File: src/rtl/keypad_emulator.sv
// rtl/keypad_emulator.sv - scanner-side model of one 3x3 keypad key with optional contact bounce
// Presses are requested over key_valid/key_ready. The latched key pulls its column low while its row is scanned.
module keypad_emulator #(
    parameter int PRESS_CYCLES   = 1200000,
    parameter int RELEASE_CYCLES = 1200000,
    parameter int BOUNCE_CYCLES  = 12000,
    parameter int BOUNCE_TOGGLE  = 600,
    parameter int CNT_W          = 24
) (
    input  logic       hwclk,
    input  logic       reset,
    input  logic       key_valid,
    input  logic [3:0] key_code,
    output logic       key_ready,
    output logic       busy,
    output logic       done,
    output logic       err,
    input  logic       keypad_r1,
    input  logic       keypad_r2,
    input  logic       keypad_r3,
    output logic       keypad_c1,
    output logic       keypad_c2,
    output logic       keypad_c3
);

    typedef enum logic [2:0] {
        S_IDLE,
        S_BNC_IN,
        S_HOLD,
        S_BNC_OUT,
        S_GAP
    } state_t;

    // Each state is loaded with its length minus one and exits on the cycle the count is zero.
    localparam logic [CNT_W-1:0] PRESS_LD   = CNT_W'(PRESS_CYCLES - 1);
    localparam logic [CNT_W-1:0] RELEASE_LD = CNT_W'(RELEASE_CYCLES - 1);
    localparam logic [CNT_W-1:0] BOUNCE_LD  = CNT_W'((BOUNCE_CYCLES > 0) ? BOUNCE_CYCLES - 1 : 0);
    localparam logic [CNT_W-1:0] TOGGLE_LD  = CNT_W'(BOUNCE_TOGGLE - 1);
    localparam bit               HAS_BOUNCE = (BOUNCE_CYCLES > 0);

    state_t           state_q, state_d;
    logic [CNT_W-1:0] cnt_q, cnt_d;
    logic [CNT_W-1:0] tgl_q, tgl_d;
    logic             contact_q, contact_d;
    logic [1:0]       key_row_q, key_row_d;
    logic [1:0]       key_col_q, key_col_d;
    logic             ready_q, busy_q, done_q, err_q;
    logic             done_d, err_d;
    logic [2:0]       cols_q, cols_d;

    logic             code_ok;
    logic [1:0]       code_row;
    logic [1:0]       code_col;
    logic             row_lvl;

    always_comb begin
        code_ok  = 1'b1;
        code_row = 2'd0;
        code_col = 2'd0;
        case (key_code)
            4'd1: begin code_row = 2'd0; code_col = 2'd0; end
            4'd2: begin code_row = 2'd0; code_col = 2'd1; end
            4'd3: begin code_row = 2'd0; code_col = 2'd2; end
            4'd4: begin code_row = 2'd1; code_col = 2'd0; end
            4'd5: begin code_row = 2'd1; code_col = 2'd1; end
            4'd6: begin code_row = 2'd1; code_col = 2'd2; end
            4'd7: begin code_row = 2'd2; code_col = 2'd0; end
            4'd8: begin code_row = 2'd2; code_col = 2'd1; end
            4'd9: begin code_row = 2'd2; code_col = 2'd2; end
            default: code_ok = 1'b0;
        endcase
    end

    always_comb begin
        state_d   = state_q;
        cnt_d     = cnt_q;
        tgl_d     = tgl_q;
        contact_d = contact_q;
        key_row_d = key_row_q;
        key_col_d = key_col_q;
        done_d    = 1'b0;
        err_d     = 1'b0;
        case (state_q)
            S_IDLE: begin
                contact_d = 1'b0;
                if (key_valid && ready_q) begin
                    if (code_ok) begin
                        key_row_d = code_row;
                        key_col_d = code_col;
                        contact_d = 1'b1;
                        tgl_d     = TOGGLE_LD;
                        if (HAS_BOUNCE) begin
                            state_d = S_BNC_IN;
                            cnt_d   = BOUNCE_LD;
                        end else begin
                            state_d = S_HOLD;
                            cnt_d   = PRESS_LD;
                        end
                    end else begin
                        err_d = 1'b1;
                    end
                end
            end
            S_BNC_IN, S_BNC_OUT: begin
                if (cnt_q == '0) begin
                    if (state_q == S_BNC_IN) begin
                        state_d   = S_HOLD;
                        cnt_d     = PRESS_LD;
                        contact_d = 1'b1;
                    end else begin
                        state_d   = S_GAP;
                        cnt_d     = RELEASE_LD;
                        contact_d = 1'b0;
                    end
                end else begin
                    cnt_d = cnt_q - 1'b1;
                    if (tgl_q == '0) begin
                        contact_d = ~contact_q;
                        tgl_d     = TOGGLE_LD;
                    end else begin
                        tgl_d = tgl_q - 1'b1;
                    end
                end
            end
            S_HOLD: begin
                if (cnt_q == '0) begin
                    contact_d = 1'b0;
                    tgl_d     = TOGGLE_LD;
                    if (HAS_BOUNCE) begin
                        state_d = S_BNC_OUT;
                        cnt_d   = BOUNCE_LD;
                    end else begin
                        state_d = S_GAP;
                        cnt_d   = RELEASE_LD;
                    end
                end else begin
                    cnt_d = cnt_q - 1'b1;
                end
            end
            S_GAP: begin
                if (cnt_q == '0) begin
                    state_d = S_IDLE;
                    done_d  = 1'b1;
                end else begin
                    cnt_d = cnt_q - 1'b1;
                end
            end
            default: begin
                state_d   = S_IDLE;
                contact_d = 1'b0;
            end
        endcase
    end

    // Columns reflect the contact of the coming cycle against the rows sampled on this edge.
    always_comb begin
        case (key_row_d)
            2'd0:    row_lvl = keypad_r1;
            2'd1:    row_lvl = keypad_r2;
            default: row_lvl = keypad_r3;
        endcase
        cols_d = 3'b111;
        if (contact_d && !row_lvl) begin
            case (key_col_d)
                2'd0:    cols_d = 3'b110;
                2'd1:    cols_d = 3'b101;
                default: cols_d = 3'b011;
            endcase
        end
    end

    always_ff @(posedge hwclk or posedge reset) begin
        if (reset) begin
            state_q   <= S_IDLE;
            cnt_q     <= '0;
            tgl_q     <= '0;
            contact_q <= 1'b0;
            key_row_q <= 2'd0;
            key_col_q <= 2'd0;
            ready_q   <= 1'b1;
            busy_q    <= 1'b0;
            done_q    <= 1'b0;
            err_q     <= 1'b0;
            cols_q    <= 3'b111;
        end else begin
            state_q   <= state_d;
            cnt_q     <= cnt_d;
            tgl_q     <= tgl_d;
            contact_q <= contact_d;
            key_row_q <= key_row_d;
            key_col_q <= key_col_d;
            ready_q   <= (state_d == S_IDLE);
            busy_q    <= (state_d != S_IDLE);
            done_q    <= done_d;
            err_q     <= err_d;
            cols_q    <= cols_d;
        end
    end

    assign key_ready = ready_q;
    assign busy      = busy_q;
    assign done      = done_q;
    assign err       = err_q;
    assign keypad_c1 = cols_q[0];
    assign keypad_c2 = cols_q[1];
    assign keypad_c3 = cols_q[2];

endmodule
File: config.mk
export PLATFORM = asap7
export DESIGN_NAME = keypad_emulator
export DESIGN_NICKNAME = d
export VERILOG_FILES = /design/src/rtl/keypad_emulator.sv
export SDC_FILE = /design/constraint.sdc
export NUM_CORES = 1
export LEC_CHECK = 0
export ABC_AREA = 1
export BUFFER_PORTS_ARGS = -buffer_cell BUFx2_ASAP7_75t_R
export CAP_MARGIN = 20
export CORE_MARGIN = 2.5
export CORE_UTILIZATION = 50
export CORNER = BC
export DETAILED_ROUTE_END_ITERATION = 16
export PLACE_DENSITY_LB_ADDON = 0.08
export SYNTH_ARGS = -nofsm -noshare
export SYNTH_HDL_FRONTEND = slang
export SYNTH_SLANG_ARGS = --single-unit
File: constraint.sdc
# times in ps, capacitances in fF
create_clock -name hwclk -period 235 [get_ports hwclk]
set_input_delay 35.25 -clock hwclk [delete_from_list [all_inputs] [get_ports hwclk]]
set_output_delay 35.25 -clock hwclk [all_outputs]
set_load 0.5 [all_outputs]
* Yosys cells after proc, flatten, opt, wreduce, memory -nomap -nowiden
Index checks and enable logic that the tools add are counted.
** Storage, ports and cells
- Register bits :: 63
- Latch bits :: 0
- Bits in writable memories :: 0
- ROM bits :: 0
- Input port bits :: 10
- Memories kept :: 0
** Operators by class
- Add/subtract/negate cells :: 2
- $mul :: 0
- Divide/modulo/power cells :: 0
- Magnitude comparators :: 0
- Equality and inequality tests :: 20
- Shift-type cells :: 0
- Mux-type cells :: 43
- Bitwise logic cells :: 1
- Reduce and logical (&&, ||, !) cells :: 20
** Operator list (number)
- 24-bit two-way mux :: 10
- 24-bit case mux with 4 select lines :: 1
- 24-bit case mux with 3 select lines :: 1
- 24-bit logical NOT :: 2
- 24-bit by 1-bit subtractor with 24-bit output, second input constant :: 2
- 3-bit two-way mux :: 7
- 4-bit by 3-bit equality test with 1-bit output, second input constant :: 4
- 1-bit two-way mux :: 12
- 2-bit two-way mux :: 6
- 3-bit case mux with 4 select lines :: 1
- 3-bit OR reduction :: 4
- 2-bit inequality test, second input constant :: 5
- 9-bit OR reduction :: 1
- 4-bit by 2-bit equality test with 1-bit output, second input constant :: 2
- 4-bit equality test, second input constant :: 2
- 2-bit case mux with 2 select lines :: 2
- 3-bit by 2-bit equality test with 1-bit output, second input constant :: 2
- 3-bit logical NOT :: 2
- 3-bit case mux with 2 select lines :: 1
- 3-bit nonzero test :: 2
- 5-bit AND reduction :: 1
- 2-bit by 1-bit equality test with 1-bit output, second input constant :: 2
- 4-bit by 1-bit equality test with 1-bit output, second input constant :: 1
- 2-bit logical NOT :: 2
- other kinds (10) :: 11

* Logic depth before layout (Yosys ltp)
Gate-level depths: netlist (run 1).
- Word-level depth :: 11
- Mapped depth :: 12
- Mapped depth without buffers :: 10

* Least setup slack after synthesis (run 1)
OpenSTA, ideal clock, no wires.
- Path kind :: reg-to-reg
- Start :: register cnt_q[0]
- End :: register tgl_q[1]
- Library setup time :: 15.1 ps
- Arrival time :: 254.8 ps
- Data required time :: 219.9 ps
- Setup slack :: -34.9 ps
- Cell stages (with the launch flop) :: 12
- Cell sequence :: DFFASRHQNx1 NAND2x2 NOR2x2 NAND2x2 NOR2x2 NAND2x2 AOI21x1 NAND2x2 BUFx6f BUFx6f OAI21x1 AOI21x1
** Between the ends
- Word-level cells in the longest chain between the ends :: 3
** Ends and longest elaborated chain
- start, declared :: RTL line 42 : logic [CNT_W-1:0] cnt_q, cnt_d;
- start signal, assigned :: RTL line 187 : cnt_q <= cnt_d;
- 24-bit logical NOT (*) :: RTL line 105, 126
- 2-bit inequality test (no source line)
- 5-bit AND reduction (no source line) (*)
- end signal, assigned :: RTL line 188 : tgl_q <= tgl_d;
- end, declared :: RTL line 43 : logic [CNT_W-1:0] tgl_q, tgl_d;
Mark *: on every way between the ends. The rest lies on a longest branch, timed or not.
A chain may end at the register's enable or synchronous reset.

* Worst setup path in the final report (run 1)
- Start :: register cnt_q[9]
- End :: register cnt_q[19]
** Between the ends
- Word-level cells in the longest chain between the ends :: 3
** Ends and longest elaborated chain
- 24-bit by 1-bit subtractor with 24-bit output / 24-bit logical NOT (equally long branches)
- 24-bit two-way mux, or another cell as far along :: RTL line 141 : if (cnt_q == '0) begin
- 24-bit case mux with 4 select lines / 4-bit AND reduction (equally long branches)
Parallel ways exist; a longest one is shown, timed or not. The select of a mux whose other input is x is not followed.

==> report_table.html, run 1 <==
<table>
<tr><th>Metric</th><th>Value</th></tr>
<tr><th colspan="2">Route</th></tr>
<tr><td>Number of vias per cell after detailed routing</td><td>6.12</td></tr>
<tr><td>Wirelength, routed</td><td>1190 µm</td></tr>
<tr><td>Total number of vias</td><td>4562</td></tr>
<tr><td>Count of nets left with antenna violations after detail routing</td><td>0</td></tr>
<tr><td>Starting DRC count in detailed routing</td><td>56</td></tr>
<tr><td>1st-pass router iterations</td><td>3</td></tr>
<tr><td>Average wire per standard cell</td><td>1.60 µm</td></tr>
<tr><td>DRC violation count after routing</td><td>0</td></tr>
<tr><th colspan="2">Yosys</th></tr>
<tr><td>Asr flop ratio synth</td><td>100%</td></tr>
<tr><td>Xor and xnor fraction of the mapped netlist area</td><td>3.66%</td></tr>
<tr><td>Top flip-flop cell by instance count after synthesis</td><td>DFFASRHQNx1_ASAP7_75t_R</td></tr>
<tr><td>Top area cells in the synthesized netlist</td><td>DFFASRHQNx1_ASAP7_75t_R 36%, NAND2x1_ASAP7_75t_R 10%, NOR2x1_ASAP7_75t_R 8.0%</td></tr>
<tr><td>Synthesized-area fraction occupied by ao, oa, aoi and oai cells</td><td>19.2%</td></tr>
<tr><td>Number of register bits inferred by synthesis</td><td>63</td></tr>
<tr><td>Netlist Area Pre-Place</td><td>65.7 µm²</td></tr>
<tr><td>Count of different cell masters after synthesis</td><td>31</td></tr>
<tr><td>Cells after Synth</td><td>490</td></tr>
<tr><td>Adder-Cell Fraction of Synth Area</td><td>0%</td></tr>
<tr><td>Avg Synthesized Cell Area</td><td>0.134 µm²</td></tr>
<tr><td>Combinational family with the most area after synthesis</td><td>simple AND/OR/NAND/NOR gates</td></tr>
<tr><td>Sequential-to-total area share from yosys stat</td><td>36.4%</td></tr>
<tr><td>Portion of synthesized cell area occupied by the leading cell type</td><td>36.4%</td></tr>
<tr><td>Basic-gate share of the synthesized area counting and, or, nand and nor cells</td><td>33.8%</td></tr>
<tr><td>Yosys warning count</td><td>1</td></tr>
<tr><td>Library cell with the largest summed area after synthesis</td><td>DFFASRHQNx1_ASAP7_75t_R</td></tr>
<tr><th colspan="2">Floorplanning</th></tr>
<tr><td>Standard cell core area</td><td>126 µm²</td></tr>
<tr><td>Die Footprint</td><td>271 µm²</td></tr>
<tr><td>Number of top-level design ports</td><td>17</td></tr>
<tr><td>Initial standard-cell utilization of the core</td><td>52.1%</td></tr>
<tr><td>Horiz. Die Dim</td><td>16.5 µm</td></tr>
<tr><td>Floorplan die height</td><td>16.5 µm</td></tr>
<tr><td>Number of core rows</td><td>41</td></tr>
<tr><th colspan="2">Setup path</th></tr>
<tr><td>Kind of critical path</td><td>reg -&gt; reg</td></tr>
<tr><td>Crit path from</td><td>cnt_q[9]$_DFFE_PP0P_</td></tr>
<tr><td>Critical Path Fanout Max</td><td>6</td></tr>
<tr><td>Category of the worst setup path capture point</td><td>register</td></tr>
<tr><td>R2R Path End</td><td>cnt_q[19]$_DFFE_PP0P_</td></tr>
<tr><td>Required arrival time at the worst endpoint</td><td>268 ps</td></tr>
<tr><td>Launch instance of the worst register-to-register path</td><td>cnt_q[9]$_DFFE_PP0P_</td></tr>
<tr><td>End point of the critical path</td><td>cnt_q[19]$_DFFE_PP0P_</td></tr>
<tr><td>Startpoint types</td><td>register</td></tr>
<tr><td>R2r worst-path depth</td><td>11</td></tr>
<tr><td>Data arrival time of the worst path</td><td>265 ps</td></tr>
<tr><td>Slack of the worst reg-to-reg path</td><td>3 ps</td></tr>
<tr><th colspan="2">Placed design</th></tr>
<tr><td>Final HPWL DP</td><td>882 µm</td></tr>
<tr><td>DP Area</td><td>76.8 µm²</td></tr>
<tr><td>Worst-case setup slack after placement</td><td>-0.437 ps</td></tr>
<tr><td># port buffers</td><td>16</td></tr>
<tr><td>Final RePlAce weighted congestion</td><td>0.530</td></tr>
<tr><th colspan="2">Cells and area</th></tr>
<tr><td>Final standard cell area without fillers</td><td>82.5 µm²</td></tr>
<tr><td>Number of diodes</td><td>0</td></tr>
<tr><td>Net total in the final layout</td><td>668</td></tr>
<tr><td>Layout overhead on the synthesized area</td><td>25.6%</td></tr>
<tr><td>Share of post-route cells with drive strength above 1</td><td>30.8%</td></tr>
<tr><td>Most common cell after layout, fill and taps aside</td><td>BUFx3_ASAP7_75t_R</td></tr>
<tr><td>Fillers</td><td>679</td></tr>
<tr><td>Top library cells by usage in the layout, fill and taps aside</td><td>74 x BUFx3_ASAP7_75t_R, 68 x NAND2x1_ASAP7_75t_R, 63 x DFFASRHQNx1_ASAP7_75t_R, 63 x TIEHIx1_ASAP7_75t_R, 61 x INVx1_ASAP7_75t_R</td></tr>
<tr><th colspan="2">Timing</th></tr>
<tr><td>Final count of pins violating max slew</td><td>0</td></tr>
<tr><td>Min Clock Period, post-route</td><td>232 ps</td></tr>
<tr><td>Actual slew at the worst max-slew pin</td><td>95.2 ps</td></tr>
<tr><td>Final Skew</td><td>3.43 ps</td></tr>
<tr><td>Relative max-transition margin</td><td>70.2%</td></tr>
<tr><td>Number of endpoints failing setup at the final stage</td><td>0</td></tr>
<tr><td>Setup repair after global routing missed its margin</td><td>yes</td></tr>
<tr><td>Worst Hold Margin</td><td>3.45 ps</td></tr>
<tr><td>Total negative slack</td><td>0 ps</td></tr>
<tr><td>Fin worst setup slack</td><td>2.62 ps</td></tr>
<tr><td>Final-report hold violation count</td><td>0</td></tr>
<tr><td>Top achievable clock speed</td><td>4300 MHz</td></tr>
<tr><td>Part of the cycle the worst path needs</td><td>98.9%</td></tr>
<tr><th colspan="2">Clocking</th></tr>
<tr><td>Later-pin clock latency in the skew report</td><td>47 ps</td></tr>
<tr><td>CTS tree</td><td>built</td></tr>
<tr><td>Post-CTS clock slew at the launch and capture registers of the worst setup and hold paths</td><td>16 ps</td></tr>
<tr><td>CTS sink cnt</td><td>63</td></tr>
<tr><td>Clock buffer count from CTS</td><td>9</td></tr>
<tr><td>Clock Tree Root</td><td>BUFx4_ASAP7_75t_R</td></tr>
<tr><td>H-tree levels</td><td>3</td></tr>
<tr><td>Number of buffers inserted by hold repair at cts</td><td>0</td></tr>
<tr><td>Clk buf depth</td><td>2</td></tr>
<tr><th colspan="2">GRT</th></tr>
<tr><td>Vias in the first global route</td><td>4371</td></tr>
<tr><td>Global-route wire length before repair</td><td>1980 µm</td></tr>
<tr><td>Largest net degree at the start of global routing</td><td>29</td></tr>
<tr><td>Total congestion overflow after global routing</td><td>0</td></tr>
<tr><td>Total GRT Usage</td><td>5.52%</td></tr>
<tr><th colspan="2">Hold path</th></tr>
<tr><td>Worst min-delay path class</td><td>in -&gt; async</td></tr>
<tr><th colspan="2">Run</th></tr>
<tr><td>Max cap viols</td><td>0</td></tr>
<tr><th colspan="2">Pwr</th></tr>
<tr><td>Power density relative to cell area</td><td>7880 mW/mm²</td></tr>
<tr><td>Worst vdd rail ir drop</td><td>3.42 mV</td></tr>
<tr><td>Lkg Pwr</td><td>56.2 nW</td></tr>
<tr><td>Power, Total</td><td>0.650 mW</td></tr>
<tr><th colspan="2">Status</th></tr>
<tr><td>Status</td><td>complete, no violations</td></tr>
</table>
## worst max-delay path, stage by stage (launching register included)
cell,delay (ps)
DFFASRHQNx1_ASAP7_75t_R,46
NAND2x1_ASAP7_75t_R,16
NOR2x1_ASAP7_75t_R,13
NAND2x1_ASAP7_75t_R,18
BUFx3_ASAP7_75t_R,20
NOR3x2_ASAP7_75t_R,13
OAI21x1_ASAP7_75t_R,17
NOR2x2_ASAP7_75t_R,15
NAND2x2_ASAP7_75t_R,19
BUFx6f_ASAP7_75t_R,19
OAI21x1_ASAP7_75t_R,9
NAND2x1_ASAP7_75t_R,9
## layer usage
metal / wire length [µm] / part of all wire (%) / global-route usage (%)
M2: 494 / 42 / 12.5
M3: 590 / 50 / 11.1
M4: 87 / 7.3 / 2.00
M5: 16 / 1.3 / 1.18
M6: 0 / 0 / 0
M7: 0 / 0 / 0
## cell families (layout without fill, tap and decap cells)
kind of cell | after synthesis | count (layout)
and+or+nand+nor | 220 | 221
AOI/OAI and AO/OA | 112 | 112
buffers and inverters | 79 | 189
DFF | 63 | 63
xor gates and xnor gates | 15 | 15
other | 1 | 63
## registers in the layout, summed over array words and instances, names as in the netlist
signal and cells:
busy 1, cnt_q 24, cols_q 3, contact_q 1, done 1, err 1, key_col_q 2, key_ready 1
key_row_q 2, state_q 3, tgl_q 24
## how the worst min path moves through the flow
stage	from	endpoint	slack [ps]	cells after the start
2_1_floorplan	tgl_q[3]$_DFFE_PP0P_	tgl_q[3]$_DFFE_PP0P_	38	1
6_report	reset	tgl_q[7]$_DFFE_PP0P_	3	2
3_3_place_gp	tgl_q[3]$_DFFE_PP0P_	tgl_q[3]$_DFFE_PP0P_	39	1
5_1_grt	reset	tgl_q[7]$_DFFE_PP0P_	2	2
4_1_cts	reset	tgl_q[7]$_DFFE_PP0P_	3	2
3_5_place_dp	tgl_q[3]$_DFFE_PP0P_	tgl_q[3]$_DFFE_PP0P_	39	1
## what timing repair did
action	4_1_cts	5_1_grt
resized for setup	3	15
setup buffers	6	23
endpoints found under the setup margin	17	44
pin swaps	2	40
endpoints found under the hold margin	0	0
gates cloned	0	2
## area by class of cell
cell class                      instances  area, µm²  area share, %
Tap cell                               82       2.39           2.90
Timing Repair Buffer                  107       10.3           12.5
Clock buffer                           14       1.65           2.00
Clock inverter                          2      0.146          0.177
Tie cell                               63       2.76           3.34
Sequential cell                        63       23.9           29.0
Inverter                               66       2.96           3.59
Multi-Input combinational cell        348       38.4           46.5
## synthesized netlist by cell type, types with 2 or more instances
library cell             number
OAI21x1_ASAP7_75t_R          38
NOR2x2_ASAP7_75t_R            6
DFFASRHQNx1_ASAP7_75t_R      63
XOR2x2_ASAP7_75t_R           15
AND3x1_ASAP7_75t_R           13
NAND3x1_ASAP7_75t_R          22
NOR2x1_ASAP7_75t_R           60
INVx2_ASAP7_75t_R             2
AOI21x1_ASAP7_75t_R          38
BUFx6f_ASAP7_75t_R            4
AO21x2_ASAP7_75t_R            2
OR5x1_ASAP7_75t_R             2
INVx1_ASAP7_75t_R            64
OR2x2_ASAP7_75t_R             6
NAND2x2_ASAP7_75t_R           6
BUFx2_ASAP7_75t_R             5
NAND2x1_ASAP7_75t_R          78
OR4x1_ASAP7_75t_R             7
AND4x1_ASAP7_75t_R            3
OA21x2_ASAP7_75t_R            9
AND2x2_ASAP7_75t_R           11
NOR3x1_ASAP7_75t_R            6
OAI22x1_ASAP7_75t_R           2
AO21x1_ASAP7_75t_R           18
OA22x2_ASAP7_75t_R            4
## per-stage QoR
step                util, %  instances
finish                 65.4        745
global route           65.4        745
CTS                    63.0        720
detailed placement     60.9        698
global placement       60.9        698
floorplan                 -        552
## report_power, final
part / switching, mW / leakage (nW) / internal, mW / total (mW)
registers: 0.0000887 / 7.39 / 0.291 / 0.291
clock network: 0.148 / 1.40 / 0.172 / 0.320
logic: 0.0287 / 47.4 / 0.00976 / 0.0386
total: 0.177 / 56.2 / 0.473 / 0.650
Note: power is estimated with default switching activity, not from simulation.
==> inputs of run 2 (changes only) <==
CTS_BUF_LIST = BUFx16f_ASAP7_75t_R   (was default)
GPL_TIMING_DRIVEN = 0   (was default)
TNS_END_PERCENT = 100   (was default)
==> report_table.html, run 2 (synthesis gave the netlist of run 1 again) <==
<table>
<tr><th>Metric</th><th>Value</th></tr>
<tr><th colspan="2">Setup path</th></tr>
<tr><td>R2r worst-path depth</td><td>11</td></tr>
<tr><td>Kind of critical path</td><td>reg -&gt; reg</td></tr>
<tr><td>CP top delay family</td><td>simple AND/OR/NAND/NOR gates</td></tr>
<tr><td>Critical Path Fanout Max</td><td>5</td></tr>
<tr><td>CP max stage cell</td><td>DFFASRHQNx1_ASAP7_75t_R</td></tr>
<tr><td>Data arrival time of the worst path</td><td>261 ps</td></tr>
<tr><td>CP bufs+invs</td><td>2</td></tr>
<tr><td>Category of the worst setup path capture point</td><td>register</td></tr>
<tr><td>R2R Path End</td><td>key_ready$_DFF_PP1_</td></tr>
<tr><td>Startpoint types</td><td>register</td></tr>
<tr><td>Slowest Stage Delay on Critical Path</td><td>50 ps</td></tr>
<tr><td>Slack of the worst reg-to-reg path</td><td>-5 ps</td></tr>
<tr><td>Cell seen most often among critical-path stages</td><td>NOR2x2_ASAP7_75t_R</td></tr>
<tr><td>Required arrival time at the worst endpoint</td><td>256 ps</td></tr>
<tr><td>Cells traversed along the worst timing path</td><td>NAND2x1, NOR2x2, NAND2x2, NOR2x2, NAND2x2, BUFx6f, NOR2x2, AOI21x1, NAND2x2, NOR2x2, BUFx6f</td></tr>
<tr><td>Launch instance of the worst register-to-register path</td><td>cnt_q[2]$_DFFE_PP0P_</td></tr>
<tr><th colspan="2">Timing</th></tr>
<tr><td>Final-report hold violation count</td><td>0</td></tr>
<tr><td>Part of the cycle the worst path needs</td><td>102%</td></tr>
<tr><td>Min Clock Period, post-route</td><td>240 ps</td></tr>
<tr><td>Actual slew at the worst max-slew pin</td><td>94.0 ps</td></tr>
<tr><td>Fin worst setup slack</td><td>-4.68 ps</td></tr>
<tr><td>Final count of pins violating max slew</td><td>0</td></tr>
<tr><td>Setup repair after global routing missed its margin</td><td>yes</td></tr>
<tr><td>Relative max-transition margin</td><td>70.6%</td></tr>
<tr><td>Total negative slack</td><td>-47.3 ps</td></tr>
<tr><td>Number of endpoints failing setup at the final stage</td><td>23</td></tr>
<tr><td>Worst Hold Margin</td><td>16.2 ps</td></tr>
<tr><td>Top achievable clock speed</td><td>4170 MHz</td></tr>
<tr><td>Final Skew</td><td>4.46 ps</td></tr>
<tr><th colspan="2">Pwr</th></tr>
<tr><td>Power density relative to cell area</td><td>10300 mW/mm²</td></tr>
<tr><td>Worst vdd rail ir drop</td><td>5.24 mV</td></tr>
<tr><td>Relative contribution of the clock network to total power</td><td>62.0%</td></tr>
<tr><td>Power dissipated by switching net loads</td><td>0.215 mW</td></tr>
<tr><td>Cell internal pwr</td><td>0.659 mW</td></tr>
<tr><td>Lkg Pwr</td><td>60.1 nW</td></tr>
<tr><td>Comb pwr share</td><td>4.3%</td></tr>
<tr><td>Power, Total</td><td>0.874 mW</td></tr>
<tr><td>Switching fraction of total power</td><td>24.6%</td></tr>
<tr><td>Share of power burned in registers</td><td>33.7%</td></tr>
<tr><th colspan="2">Clocking</th></tr>
<tr><td>CTS tree</td><td>built</td></tr>
<tr><td>Later-pin clock latency in the skew report</td><td>38 ps</td></tr>
<tr><td>Clock Tree Root</td><td>BUFx16f_ASAP7_75t_R</td></tr>
<tr><td>Clock buffer count from CTS</td><td>9</td></tr>
<tr><td>Clk buf depth</td><td>2</td></tr>
<tr><td>Post-CTS clock slew at the launch and capture registers of the worst setup and hold paths</td><td>8 ps</td></tr>
<tr><td>Number of buffers inserted by hold repair at cts</td><td>0</td></tr>
<tr><td>CTS sink cnt</td><td>63</td></tr>
<tr><td>H-tree levels</td><td>3</td></tr>
<tr><th colspan="2">Route</th></tr>
<tr><td>Number of vias per cell after detailed routing</td><td>6.25</td></tr>
<tr><td>Total number of vias</td><td>4603</td></tr>
<tr><td>DRC violation count after routing</td><td>0</td></tr>
<tr><td>1st-pass router iterations</td><td>3</td></tr>
<tr><td>Wirelength, routed</td><td>1180 µm</td></tr>
<tr><td>Count of nets left with antenna violations after detail routing</td><td>0</td></tr>
<tr><td>Starting DRC count in detailed routing</td><td>77</td></tr>
<tr><td>Average wire per standard cell</td><td>1.61 µm</td></tr>
<tr><th colspan="2">Cells and area</th></tr>
<tr><td>Top Registers</td><td>cnt_q: 24 flops, tgl_q: 24 flops</td></tr>
<tr><td>Share of post-route cells with drive strength above 1</td><td>31.7%</td></tr>
<tr><td>Layout overhead on the synthesized area</td><td>29.3%</td></tr>
<tr><td>Final Instance Count excl. Fillers</td><td>736</td></tr>
<tr><td>Number of diodes</td><td>0</td></tr>
<tr><td>Top library cells by usage in the layout, fill and taps aside</td><td>66 x NAND2x1_ASAP7_75t_R, 63 x DFFASRHQNx1_ASAP7_75t_R, 63 x TIEHIx1_ASAP7_75t_R</td></tr>
<tr><td>Most common cell after layout, fill and taps aside</td><td>NAND2x1_ASAP7_75t_R</td></tr>
<tr><td>Final standard cell area without fillers</td><td>84.9 µm²</td></tr>
<tr><td>Net total in the final layout</td><td>659</td></tr>
<tr><th colspan="2">Floorplanning</th></tr>
<tr><td>Floorplan die height</td><td>16.5 µm</td></tr>
<tr><td>Number of core rows</td><td>41</td></tr>
<tr><td>Initial standard-cell utilization of the core</td><td>52.1%</td></tr>
<tr><td>Number of top-level design ports</td><td>17</td></tr>
<tr><td>Die Footprint</td><td>271 µm²</td></tr>
<tr><td>Standard cell core area</td><td>126 µm²</td></tr>
<tr><td>Horiz. Die Dim</td><td>16.5 µm</td></tr>
<tr><th colspan="2">GRT</th></tr>
<tr><td>Total GRT Usage</td><td>5.54%</td></tr>
<tr><td>Global-route wire length before repair</td><td>1980 µm</td></tr>
<tr><td>Vias in the first global route</td><td>4276</td></tr>
<tr><td>Largest net degree at the start of global routing</td><td>39</td></tr>
<tr><td>Total congestion overflow after global routing</td><td>0</td></tr>
<tr><th colspan="2">Placed design</th></tr>
<tr><td>DP Area</td><td>73.1 µm²</td></tr>
<tr><td>Cell total after placement</td><td>650</td></tr>
<tr><td>Final RePlAce weighted congestion</td><td>0.536</td></tr>
<tr><td># port buffers</td><td>15</td></tr>
<tr><td>Final HPWL DP</td><td>822 µm</td></tr>
<tr><th colspan="2">Hold path</th></tr>
<tr><td>Worst min-delay path class</td><td>in -&gt; async</td></tr>
<tr><th colspan="2">Status</th></tr>
<tr><td>Status</td><td>finished with violations</td></tr>
<tr><td>Violations in the final reports</td><td>setup timing</td></tr>
<tr><th colspan="2">Run</th></tr>
<tr><td>Max cap viols</td><td>0</td></tr>
</table>
## run 2: cell types whose count changed in the layout (fill, tap and decap cells not counted), moves of 4 or more
cell                 previous run  this run
BUFx3_ASAP7_75t_R              74        59
BUFx16f_ASAP7_75t_R             0        10
BUFx4_ASAP7_75t_R               9         0
INVx2_ASAP7_75t_R               5        10
NOR2x1_ASAP7_75t_R             55        50
BUFx6f_ASAP7_75t_R             14        18
NAND3x1_ASAP7_75t_R            22        18
NAND3x2_ASAP7_75t_R             0         4
NOR2x2_ASAP7_75t_R             12        16
## run 2: power groups by stage
stage               registers, mW  clock network (mW)  logic [mW]
finish                      0.294               0.542      0.0379
global route                0.294               0.561      0.0408
CTS                         0.294               0.546      0.0378
detailed placement          0.299                   0      0.0378
global placement            0.301                   0      0.0349
floorplan                   0.300                   0      0.0281
## run 2: how the worst max path moves through the flow
stage                    startpoint              endpoint  slack, ps  depth (start not counted)
3_3_place_gp   cnt_q[0]$_DFFE_PP0P_   key_ready$_DFF_PP1_        -52                         10
5_1_grt        cnt_q[2]$_DFFE_PP0P_   key_ready$_DFF_PP1_        -12                         11
2_1_floorplan  cnt_q[0]$_DFFE_PP0P_  tgl_q[1]$_DFFE_PP0P_        -30                         11
6_report       cnt_q[2]$_DFFE_PP0P_   key_ready$_DFF_PP1_         -5                         11
4_1_cts        cnt_q[2]$_DFFE_PP0P_  tgl_q[1]$_DFFE_PP0P_         -8                         11
3_5_place_dp   cnt_q[2]$_DFFE_PP0P_  cnt_q[9]$_DFFE_PP0P_        -55                         11
## run 2: layout make-up
class                   count  area (µm²)
inverters                  66        3.02
flip-flops and latches     63        23.9
repair buffers             86        8.24
fillers                   666        41.2
multi-input cells         347        39.2
clock inverters             7       0.394
tie cells                  63        2.76
plain buffers              13        2.16
well taps                  82        2.39
clock buffers               9        2.89
## run 2: worst reg2reg max path, delay by kind of cell, from the launching register on
| kind | cells | stage delay (ps) |
|---|---|---|
| and+or+nand+nor | 8 | 124 |
| DFF | 1 | 50 |
| buffers and inverters | 2 | 36 |
| AOI/OAI and AO/OA | 1 | 14 |
## run 2: per-layer routing
layer | wire length [µm] | track usage (%) | vias up
M5 | 18 | 1.32 | 0
M6 | 0 | 0 | 0
M7 | 0 | 0 | -
M3 | 605 | 11.2 | 153
M4 | 80 | 1.72 | 25
M1 | - | - | 1830
M2 | 480 | 12.6 | 2595
## run 2: per-stage QoR
| stage | setup WS [ps] | util (%) |
|---|---|---|
| final | -4.68 | 67.3 |
| after global placement | -52.1 | 57.7 |
| after detailed placement | -55.4 | 57.9 |
| after floorplan | -30.3 | - |
| after global routing | -11.9 | 67.3 |
| after CTS | -8.40 | 64.5 |
## run 2: what timing repair did
| action | CTS | global route |
|---|---|---|
| gates resized for setup | 36 | 13 |
| pin swaps | 17 | 12 |
| endpoints found under the setup margin | 56 | 53 |
| gates cloned | 4 | 1 |
| setup buffers | 33 | 33 |
